### src/rtl/bus_uart_tx.sv
// bus_uart_tx: captures 64-bit sample words on the rising edge of the set1
// strobe and transmits each word as eight UART 8N1 frames, byte 0 first.
// A one-deep holding register absorbs a word that arrives mid-message; a
// further word is dropped and flagged with a one-cycle overrun pulse.
module bus_uart_tx #(
  parameter int CLKS_PER_BIT = 434
) (
  input  logic        fastclk,
  input  logic        reset,
  input  logic        set1,
  input  logic [63:0] bus_in,
  output logic        tx,
  output logic        busy,
  output logic        overrun
);

  localparam int BW = (CLKS_PER_BIT > 2) ? $clog2(CLKS_PER_BIT) : 1;
  localparam logic [BW-1:0] BAUD_LAST = BW'(CLKS_PER_BIT - 1);

  localparam logic [1:0] IDLE  = 2'd0;
  localparam logic [1:0] START = 2'd1;
  localparam logic [1:0] DATA  = 2'd2;
  localparam logic [1:0] STOP  = 2'd3;

  logic [1:0]    state;
  logic [BW-1:0] baud;
  logic [2:0]    bit_idx;
  logic [2:0]    byte_idx;
  logic          set1_q;
  logic          hold_valid;
  logic [63:0]   shift_reg;
  logic [63:0]   hold_reg;

  logic          capture;
  logic          baud_last;
  logic          msg_done;
  logic          load_new;
  logic          hold_to_shift;
  logic          take_hold;
  logic          drop_word;
  logic [2:0]    next_bit;

  // A message completes on the last cycle of the eighth stop bit; a capture
  // on that same edge is treated as if the transmitter were already free.
  assign capture       = set1 & ~set1_q;
  assign baud_last     = (baud == BAUD_LAST);
  assign msg_done      = (state == STOP) & baud_last & (byte_idx == 3'd7);
  assign load_new      = capture & ((state == IDLE) | (msg_done & ~hold_valid));
  assign hold_to_shift = msg_done & hold_valid;
  assign take_hold     = capture & (state != IDLE) &
                         ((~msg_done & ~hold_valid) | (msg_done & hold_valid));
  assign drop_word     = capture & (state != IDLE) & ~msg_done & hold_valid;
  assign next_bit      = bit_idx + 3'd1;

  // Word storage: no reset needed, validity is tracked by the control path.
  always_ff @(posedge fastclk) begin
    if (load_new) begin
      shift_reg <= bus_in;
    end else if (hold_to_shift) begin
      shift_reg <= hold_reg;
    end
    if (take_hold) begin
      hold_reg <= bus_in;
    end
  end

  // Strobe edge detect, holding-register bookkeeping and the serialiser FSM.
  always_ff @(posedge fastclk) begin
    if (!reset) begin
      state      <= IDLE;
      tx         <= 1'b1;
      busy       <= 1'b0;
      overrun    <= 1'b0;
      hold_valid <= 1'b0;
      set1_q     <= 1'b1;
      baud       <= '0;
      bit_idx    <= '0;
      byte_idx   <= '0;
    end else begin
      set1_q  <= set1;
      overrun <= drop_word;

      if (hold_to_shift) begin
        hold_valid <= capture;
      end else if (take_hold) begin
        hold_valid <= 1'b1;
      end

      case (state)
        IDLE: begin
          if (capture) begin
            state    <= START;
            tx       <= 1'b0;
            busy     <= 1'b1;
            baud     <= '0;
            bit_idx  <= '0;
            byte_idx <= '0;
          end
        end
        START: begin
          if (baud_last) begin
            baud    <= '0;
            state   <= DATA;
            bit_idx <= '0;
            tx      <= shift_reg[{byte_idx, 3'd0}];
          end else begin
            baud <= baud + 1'b1;
          end
        end
        DATA: begin
          if (baud_last) begin
            baud <= '0;
            if (bit_idx == 3'd7) begin
              state <= STOP;
              tx    <= 1'b1;
            end else begin
              bit_idx <= next_bit;
              tx      <= shift_reg[{byte_idx, next_bit}];
            end
          end else begin
            baud <= baud + 1'b1;
          end
        end
        default: begin
          if (baud_last) begin
            baud <= '0;
            if (byte_idx != 3'd7) begin
              byte_idx <= byte_idx + 3'd1;
              state    <= START;
              tx       <= 1'b0;
            end else if (hold_valid || capture) begin
              byte_idx <= '0;
              state    <= START;
              tx       <= 1'b0;
            end else begin
              byte_idx <= '0;
              state    <= IDLE;
              busy     <= 1'b0;
            end
          end else begin
            baud <= baud + 1'b1;
          end
        end
      endcase
    end
  end

endmodule
### config.mk
export PLATFORM = ihp-sg13g2
export DESIGN_NAME = bus_uart_tx
export DESIGN_NICKNAME = d
export VERILOG_FILES = /design/src/rtl/bus_uart_tx.sv
export SDC_FILE = /design/constraint.sdc
export NUM_CORES = 1
export LEC_CHECK = 0
export BUFFER_PORTS_ARGS = -buffer_cell sg13g2_buf_2
export CORE_MARGIN = 20
export CORE_UTILIZATION = 35
export DETAILED_ROUTE_END_ITERATION = 10
export PLACE_DENSITY_LB_ADDON = 0.3
export SYNTH_ARGS = -nofsm -noshare
export SYNTH_HDL_FRONTEND = slang
export SYNTH_SLANG_ARGS = --single-unit
export TNS_END_PERCENT = 1
### constraint.sdc
create_clock -name fastclk -period 1.5 [get_ports fastclk]
set_clock_uncertainty 0.05 [all_clocks]
set_input_delay 0.225 -clock fastclk [delete_from_list [all_inputs] [get_ports fastclk]]
set_output_delay 0.225 -clock fastclk [all_outputs]
set_load 0.005 [all_outputs]
==> impl_metrics.csv, run 1 <==
group,metric,value,unit
worst_setup_path,critPathArrivalTime,1.64,ns
global_route,grt-ovfl-total,0,
global_route,grt_max_degree,17,
routing,wl,24900,um
worst_setup_path,slowest_stage,"dfrbpq_2",
worst_setup_path,critPathMostFrequentCell,"nand4_1",
worst_setup_path,crit_path_cell_trace,"nand2_2 -> nor4_2 -> nand4_1 -> nand2_1 -> nand4_1 -> buf_4 -> buf_8 -> buf_16 -> mux2_1",
floorplan,die-area,54900,um2
floorplan,pin_count,70,
routing,drtIter0Drc,204,
job,max_cap_violations,0,
timing,hold_slack,0.0213,ns
finish,antenna_cells,0,
worst_setup_path,path_delay_family,"simple AND/OR/NAND/NOR gates",
yosys,ys_seq_area_share,55.7,%
floorplan,placementRows,50,
worst_setup_path,crit_fanout,8,
timing,fin_crit,1.43,ns
power,irDropWorstVdd,9.37,mV
timing,report.final.slew_viol_count,0,
worst_setup_path,critPathLaunchType,"flop",
yosys,yosysUniqueCellTypes,37,
routing,viasPerCell,5.48,
outcome,status,"finished with violations",
timing,drv_fanout,1,
worst_setup_path,crit_path_end_kind,"flop",
finish,nNetsFinal,1107,
timing,finalSetupViolations,0,
yosys,yosysWarnings,1,
floorplan,fp.dieW,234,um
placed_design,port_buffers,69,
routing,vias,5746,
worst_setup_path,max_stage_delay,0.19,ns
clock_tree,cts_sinks,150,
finish,drive_gt1_share,18.2,%
timing,rsz0062_at_grt,"yes",
outcome,failed_checks,"max-fanout violations",
clock_tree,numCtsBuffers,49,
finish,syn_to_final_growth,36.6,%
routing,dr.pass1.iters,4,
finish,final_cell_mix,"150 x tiehi, 147 x dfrbpq_1, 90 x buf_2",
power,powerDensity,669,nW/um2
hold_path,hp-class,"input pin to flop",
worst_setup_path,critical_path_class,"flop to flop",
worst_setup_path,required,1.71,ns
worst_setup_path,critPathBufInv,3,
clock_tree,path_clk_slew,0.03,ns
routing,wl_per_cell,23.8,um
global_route,grt_pass1_vias,6198,
yosys,netlist_area,13200,um2
timing,setup_tns,0,ns
placed_design,dp_hpwl,19000,um
timing,slew_headroom,89.8,%
floorplan,initial_core_util,36.0,%
global_route,track_usage,6.19,%
clock_tree,cts_tree,"done",
timing,worst_pin_slew,0.255,ns
clock_tree,clockBufferDepth,3,
yosys,ys_ff_latch,150,
yosys,postSynthAreaPerCell,20.0,um2
yosys,syn-instance-count,661,
power,leakage,1290,nW
global_route,antenna_found_initial,0,
clock_tree,clk_latency,0.38,ns
routing,drc,0,
global_route,grt_first_pass_wirelength,39500,um
floorplan,core_area,36700,um2
timing,fin_crit_sh,95.4,%
placed_design,place.gp.congestion,0.504,
clock_tree,root_buffer,"buf_8",
finish,final_common_cell,"tiehi",
timing,fmax,0.698,GHz
timing,hold_violations,0,
floorplan,tap-cell-count,0,
floorplan,fp.dieH,234,um
clock_tree,htree_levels,5,
routing,ant_nets,0,
==> metrics by stage <==
step	power [mW]	util [%]	cell area (um2)	worst slack, ns	std cells
finish	12.1	49.2	18000	0.0683	1048
detailed placement	7.44	41.7	15300	0.0353	923
floorplan	7.13	-	14300	0.0119	810
global route	12.5	49.2	18000	-0.112	1048
CTS	12.1	48.6	17800	0.0178	1042
global placement	7.41	41.7	15300	0.0516	923
==> cells in the mapped netlist <==
| library cell | count | share of area (%) |
|---|---|---|
| buf_2 | 16 | 1.1 |
| nor3_2 | 1 | 0.12 |
| buf_16 | 6 | 2.1 |
| and4_1 | 4 | 0.44 |
| buf_1 | 31 | 1.7 |
| a21oi_1 | 13 | 0.89 |
| nand2_2 | 1 | 0.082 |
| nand2_1 | 84 | 4.6 |
| mux2_2 | 4 | 0.60 |
| tiehi | 1 | 0.055 |
| nor4_1 | 1 | 0.082 |
| nor3_1 | 1 | 0.069 |
| and2_1 | 5 | 0.34 |
| nand4_1 | 9 | 0.74 |
| nor2_1 | 21 | 1.2 |
| or4_1 | 2 | 0.22 |
| or2_2 | 1 | 0.082 |
| mux2_1 | 74 | 10 |
| a221oi_1 | 6 | 0.66 |
| nand3b_1 | 4 | 0.38 |
| nor2b_2 | 1 | 0.096 |
| and4_2 | 1 | 0.12 |
| xnor2_1 | 3 | 0.33 |
| o21ai_1 | 78 | 5.4 |
| buf_8 | 2 | 0.36 |
| xor2_1 | 6 | 0.66 |
| nor2b_1 | 8 | 0.55 |
| nand3_1 | 16 | 1.1 |
| nor4_2 | 1 | 0.16 |
| inv_1 | 6 | 0.25 |
| dfrbpq_1 | 150 | 56 |
| mux4_1 | 6 | 1.7 |
| a21o_1 | 6 | 0.58 |
| and3_1 | 3 | 0.29 |
| a22oi_1 | 77 | 6.3 |
| or2_1 | 5 | 0.34 |
| nand2b_1 | 7 | 0.48 |
==> metal layers <==
layer / vias up / routed length (um) / part of all wire [%] / global-route usage (%)
Metal1: 3154 / - / - / -
Metal2: 2521 / 13400 / 54 / 15.2
Metal3: 71 / 11200 / 45 / 10.1
Metal4: 0 / 338 / 1.4 / 0
Metal5: - / 0 / 0 / 0
==> worst reg2reg max path, stage by stage, from the launching register on <==
cell	delay, ns
dfrbpq_2	0.19
nand2_2	0.05
nor4_2	0.17
nand4_1	0.16
nand2_1	0.06
nand4_1	0.15
buf_4	0.16
buf_8	0.10
buf_16	0.08
mux2_1	0.14
==> area by class of cell <==
class	instances	area, um2
clock buffers	49	1500
clock inverters	10	54.4
fillers	2085	18600
inverters	6	32.7
multi-input cells	449	5140
flip-flops and latches	150	7350
tie cells	150	1090
repair buffers	234	2860
==> repair_timing <==
action                                 CTS  global route
gates resized for setup                  0            33
endpoints found under the hold margin   62             1
setup buffers                            0             7
setup endpoints to repair                0           127
hold buffers                            60             1
==> logic make-up (layout without fill, tap and decap cells) <==
family | count (synthesis) | count (layout) | synth area share, %
xor+xnor | 9 | 9 | 0.990
other cells | 1 | 150 | 0.0550
buf+inv | 61 | 299 | 5.47
flops | 150 | 150 | 55.7
simple gates | 176 | 176 | 11.5
mux | 84 | 84 | 12.5
compound gates | 180 | 180 | 13.8
==> power breakdown <==
group	switching, mW	internal (mW)
registers	0.261	6.36
clock network	1.39	3.18
logic	0.336	0.541
==> final timing paths <==
path	cells past startpoint	end	slack, ns	start
max	9	hold_reg[63]	0.07	baud[8]
min	2	hold_reg[31]	0.02	bus_in[31]
max reg2reg	9	hold_reg[63]	0.07	baud[8]
min reg2reg	2	shift_reg[28]	0.24	shift_reg[28]
No activity file was read; power rests on OpenSTA's default activity.
==> inputs of run 2 (changes only) <==
Settings changed: ABC_AREA set to 1.
==> run 2 against run 1 <==
Sequential power rose by 25%. First-iteration DRC count fell by 4.4%. Combinational power rose to 2.9 times the previous value. Critical path type unchanged. Critical endpoint is now byte_idx[2]. Largest cell class unchanged. The run still ends with max-fanout violations unresolved. Clock-buffer cell count did not move.
==> impl_metrics.csv, run 2 <==
group,metric,value,unit
worst_setup_path,required,1.69,ns
worst_setup_path,crit_path_cell_trace,"inv_1 -> nand3_1 -> nor3_2 -> buf_2 -> nand2_1 -> inv_1 -> nor2_1 -> nor3_1 -> o21ai_1 -> a21oi_1",
yosys,synth_common_cells,"150 x dfrbpq_1, 94 x nand2_1, 92 x inv_1",
timing,worst_pin_slew,0.225,ns
yosys,ys_ff_latch,150,
clock_tree,numCtsBuffers,49,
yosys,yosysTopAreaCellShare,56.0,%
placed_design,dp_cells,983,
routing,dr.pass1.iters,4,
finish,final_common_cell,"tiehi",
yosys,yosysUniqueCellTypes,28,
timing,fin_crit_sh,94.2,%
worst_setup_path,critical_path_class,"flop to flop",
finish,fillers,2133,
global_route,grt-ovfl-total,0,
finish,antenna_cells,0,
routing,viasPerCell,5.17,
yosys,yosysWarnings,1,
finish,final_cell_area,17700,um2
power,p_int,12.2,mW
clock_tree,clk_latency,0.37,ns
timing,fin_crit,1.41,ns
floorplan,fp.dieH,234,um
outcome,status,"finished with violations",
global_route,grt_pass1_vias,6241,
floorplan,initial_core_util,35.9,%
power,finalPower,15.4,mW
placed_design,pre_cts_ws,0.0255,ns
placed_design,dp_hpwl,18900,um
power,power.share.clock,29.7,%
finish,nNetsFinal,1173,
finish,stdcell_count,1114,
placed_design,placed_area,14800,um2
yosys,synth_top_area_cell,"dfrbpq_1",
outcome,failed_checks,"max-fanout violations",
global_route,track_usage,6.19,%
routing,vias,5759,
clock_tree,clockBufferDepth,3,
worst_setup_path,critPathMostFrequentCell,"inv_1",
hold_path,holdPathStages,3,
power,p_seq_share,54.0,%
floorplan,core_area,36600,um2
routing,ant_nets,0,
yosys,syn-instance-count,731,
timing,report.final.slew_viol_count,0,
timing,hold_slack,0.0478,ns
routing,wl_metal4,410,um
yosys,yosysMostFrequentCell,"dfrbpq_1",
worst_setup_path,reg2reg_from,"baud[3]",
worst_setup_path,critPathLaunchType,"flop",
worst_setup_path,critPathBufInv,3,
clock_tree,cts_tree,"done",
yosys,ys_top_cells_by_area,"dfrbpq_1 56%, mux2_1 8.8%, o21ai_1 5.8%, a22oi_1 5.5%, nand2_1 5.2%",
clock_tree,path_clk_slew,0.03,ns
job,max_cap_violations,0,
routing,drtIter0Drc,195,
routing,wl_metal3,11300,um
global_route,antenna_found_initial,0,
worst_setup_path,crit_path_end_kind,"flop",
worst_setup_path,max_stage_delay,0.19,ns
timing,hold_violations,0,
floorplan,pin_count,70,
floorplan,die-area,54600,um2
floorplan,tap-cell-count,0,
finish,drive_gt1_share,17.1,%
hold_path,whs_endpoint,"busy",
yosys,synth_ff_type,"dfrbpq_1",
power,powerDensity,871,nW/um2
power,combPwrFrac,16.3,%
timing,drv_fanout,1,
power,switching_share,20.8,%
hold_path,min_from,"reset",
floorplan,fp.dieW,234,um
yosys,postSynthAreaPerCell,18.0,um2
worst_setup_path,crit_fanout,3,
power,leakage,1300,nW
timing,finalSetupViolations,0,
power,p_sw,3.21,mW
finish,fin_util,48.3,%
worst_setup_path,path_delay_family,"simple AND/OR/NAND/NOR gates",
floorplan,placementRows,50,
clock_tree,cts_sinks,150,
yosys,netlist_area,13100,um2
yosys,ys_seq_area_share,56.0,%
routing,wl_metal2,13300,um
routing,drc,0,
routing,wl_per_cell,22.5,um
routing,wl,25100,um
finish,final_cell_mix,"150 x tiehi, 146 x dfrbpq_1, 100 x inv_1",
global_route,grt_max_degree,17,
placed_design,place.gp.congestion,0.493,
global_route,grt_first_pass_wirelength,39200,um
finish,syn_to_final_growth,34.4,%
timing,layout_setup_ws,0.0876,ns
clock_tree,htree_levels,5,
worst_setup_path,reg2regPathDepth,10,
worst_setup_path,critPathArrivalTime,1.60,ns
timing,fmax,0.708,GHz
clock_tree,root_buffer,"buf_8",
timing,slew_headroom,91.0,%
worst_setup_path,slowest_stage,"dfrbpq_1",
timing,setup_tns,0,ns
worst_setup_path,rr_endpoint,"byte_idx[2]",
placed_design,port_buffers,69,
power,irDropWorstVdd,13.5,mV
worst_setup_path,ff2ff_setup_slack,0.09,ns
hold_path,hp-class,"input pin to flop",
==> run 2: final cells by class <==
class	instances	area (um2)	area share, %
timing repair buffer	216	2550	14.4
multi-input combinational	444	4570	25.9
inverter	95	526	2.98
clock inverter	10	54.4	0.308
sequential	150	7360	41.7
tie	150	1090	6.17
clock buffer	49	1500	8.52
==> run 2: repair_timing <==
item / CTS / global route
hold endpoints to repair: 69 / 0
setup endpoints to repair: 0 / 97
setup buffers: 0 / 7
gates resized for setup: 0 / 39
hold buffers: 65 / 0
==> run 2: worst max-delay path by stage <==
stage	startpoint	endpoint	slack (ns)	cells past startpoint
3_5_place_dp	bit_idx[0]	tx	0.03	13
6_report	baud[3]	byte_idx[2]	0.09	10
3_3_place_gp	bit_idx[0]	tx	0.005	13
5_1_grt	baud[2]	byte_idx[1]	-0.02	10
4_1_cts	bit_idx[0]	tx	0.02	13
2_1_floorplan	baud[0]	hold_reg[0]	0.23	9
==> run 2: logic make-up (layout without fill, tap and decap cells) <==
group	Yosys count	count (layout)	share of synthesized area (%)
AO/OA/AOI/OAI	179	179	13.3
other	1	150	0.0553
multiplexers	64	64	8.85
buffers and inverters	136	370	9.36
XOR/XNOR	2	2	0.221
flip-flops	150	150	56.0
AND/OR/NAND/NOR	199	199	12.2
==> run 2: power by group through the flow <==
stage | registers [mW] | logic [mW] | clock network (mW)
6_report | 8.30 | 2.51 | 4.57
5_1_grt | 8.43 | 2.84 | 4.82
4_1_cts | 8.31 | 2.47 | 4.63
3_5_place_dp | 8.35 | 2.33 | 0
3_3_place_gp | 8.33 | 2.31 | 0
2_1_floorplan | 8.12 | 1.88 | 0
==> run 2: tightest hold or removal path: cells and delay by family <==
kind | cells | cell delay [ns]
buffers and inverters | 2 | 0.16
AOI/OAI and AO/OA | 1 | 0.05
==> run 2: routing by layer <==
layer   track usage (%)  part of all wire [%]  vias to the layer above
Metal5                0                 0.016                        -
Metal3             10.3                    45                       66
Metal2             14.8                    53                     2479
Metal4            0.120                   1.6                        2
Metal1                -                     -                     3212
==> inputs of run 3 (changes only) <==
Settings changed: CAP_MARGIN set to 20.
Clock period 1.5 ns to 1.82 ns, I/O delays scaled along.
==> run 3 against run 2 <==
The run still ends with max-fanout violations unresolved. Clock-buffer cell count did not move. Hold slack lost 0.015 ns. Critical path depth rose by 5. Power shrank 18%. Sequential power decreased by 17%. Global-route usage about the same. Final cell count fell by 4.5%. Non-clock buffer count decreased by 50. Largest cell class unchanged. Highest routed layer is now Metal4.
==> impl_metrics.csv, run 3 (synthesis results as in run 2) <==
group,metric,value,unit
timing,drv_fanout,1,
outcome,failed_checks,"max-fanout violations",
timing,slew_headroom,87.5,%
worst_setup_path,reg2regPathDepth,15,
finish,syn_to_final_growth,27.8,%
worst_setup_path,crit_path_end_kind,"flop",
worst_setup_path,critPathLaunchType,"flop",
finish,final_cell_mix,"150 x dfrbpq_1, 150 x tiehi, 102 x inv_1",
global_route,grt_pass1_vias,5928,
worst_setup_path,slowest_stage,"dfrbpq_1",
finish,antenna_cells,0,
timing,fin_crit_sh,87.9,%
global_route,antenna_found_initial,0,
routing,wl,25200,um
clock_tree,cts_tree,"done",
placed_design,place.gp.congestion,0.492,
placed_design,port_buffers,69,
floorplan,core_area,36600,um2
placed_design,dp_cells,976,
timing,fin_crit,1.60,ns
floorplan,pin_count,70,
routing,vias,5620,
finish,stdcell_count,1064,
hold_path,min_from,"set1",
hold_path,holdPathStages,3,
routing,drtIter0Drc,195,
clock_tree,clockBufferDepth,3,
clock_tree,postCtsSetupBuffers,0,
job,max_cap_violations,0,
floorplan,initial_core_util,35.9,%
worst_setup_path,ff2ff_setup_slack,0.22,ns
finish,drive_gt1_share,14.1,%
timing,report.final.slew_viol_count,0,
outcome,status,"finished with violations",
worst_setup_path,critPathMostFrequentCell,"nand2_1",
power,irDropWorstVdd,19.6,mV
worst_setup_path,critPathArrivalTime,1.80,ns
floorplan,placementRows,50,
timing,setup_tns,0,ns
floorplan,die-area,54600,um2
finish,fillers,2178,
routing,ant_nets,0,
worst_setup_path,reg2reg_from,"bit_idx[0]",
global_route,grt_first_pass_wirelength,38900,um
clock_tree,numCtsBuffers,49,
routing,wl_per_cell,23.7,um
finish,final_cell_area,16800,um2
clock_tree,cts_sinks,150,
placed_design,placed_area,14700,um2
clock_tree,root_buffer,"buf_8",
clock_tree,path_clk_slew,0.03,ns
worst_setup_path,critPathBufInv,2,
floorplan,fp.dieW,234,um
worst_setup_path,rr_endpoint,"tx",
power,leakage,1340,nW
global_route,track_usage,6.19,%
routing,viasPerCell,5.28,
timing,finalSetupViolations,0,
timing,hold_violations,0,
global_route,grt_max_degree,17,
hold_path,whs_endpoint,"set1_q",
routing,drc,0,
timing,fmax,0.625,GHz
floorplan,tap-cell-count,0,
worst_setup_path,critical_path_class,"flop to flop",
global_route,grt-ovfl-total,0,
placed_design,dp_hpwl,19100,um
finish,nNetsFinal,1123,
power,powerDensity,749,nW/um2
routing,dr.pass1.iters,4,
worst_setup_path,path_delay_family,"simple AND/OR/NAND/NOR gates",
worst_setup_path,crit_path_cell_trace,"buf_2 -> nor2_2 -> buf_1 -> nand2_1 -> nand2_1 -> nor2b_1 -> nand2_1 -> nand3_1 -> nand3_1 -> a21oi_1 -> nand2_1 -> nand2_1 -> nand2_1 -> nand2_1 -> nand2_1",
worst_setup_path,startpoint,"bit_idx[0]",
clock_tree,htree_levels,5,
worst_setup_path,required,2.02,ns
hold_path,hp-class,"input pin to flop",
timing,rsz0062_at_grt,"no",
clock_tree,clk_latency,0.38,ns
worst_setup_path,max_stage_delay,0.27,ns
floorplan,fp.dieH,234,um
worst_setup_path,crit_fanout,8,
timing,worst_pin_slew,0.313,ns
run 3: worst max-delay path by stage:
stage / endpoint / depth (start not counted)
finish: tx / 15
global placement: shift_reg[52] / 12
floorplan: hold_reg[0] / 9
CTS: tx / 15
detailed placement: tx / 15
global route: tx / 15
run 3: per-layer routing:
metal	vias up	share of wire (%)	wire [um]	GRT usage, %
Metal5	-	0	0	0
Metal4	0	1.1	290	0
Metal3	55	46	11600	10.3
Metal2	2460	53	13300	14.9
Metal1	3105	-	-	-
run 3: repair_timing:
action	in CTS	in global routing
resized for setup	0	1
endpoints found under the setup margin	0	1
endpoints found under the hold margin	0	29
hold buffers	0	29
run 3: where the power goes:
group | switching [mW] | internal (mW)
logic | 1.00 | 0.930
clock network | 1.15 | 2.62
registers | 0.488 | 6.36
total | 2.65 | 9.91
run 3: worst register-to-register path, stage by stage (launching register included):
cell      delay, ns
dfrbpq_1       0.27
buf_2          0.18
nor2_2         0.06
buf_1          0.16
nand2_1        0.07
nand2_1        0.06
nor2b_1        0.09
nand2_1        0.07
nand3_1        0.05
nand3_1        0.08
a21oi_1        0.10
nand2_1        0.07
nand2_1        0.04
nand2_1        0.05
nand2_1        0.04
nand2_1        0.05
run 3: final cells by class:
cell class / count / area (um2) / area share [%]
inverter: 95 / 523 / 3.11
timing repair buffer: 166 / 1720 / 10.2
sequential: 150 / 7350 / 43.8
multi-input combinational: 444 / 4550 / 27.1
tie: 150 / 1090 / 6.49
clock buffer: 49 / 1500 / 8.96
clock inverter: 10 / 54.4 / 0.324
run 3: stage by stage:
stage          hold slack (ns)  setup WS (ns)  total power [mW]  util (%)
4_1_cts                0.00409          0.199              12.6      44.6
2_1_floorplan            0.212          0.551              8.24         -
6_report                0.0332          0.221              12.6      45.9
3_3_place_gp             0.228          0.236              8.72      40.3
3_5_place_dp             0.231          0.221              8.77      40.3
5_1_grt                0.00130         0.0518              13.1      45.9
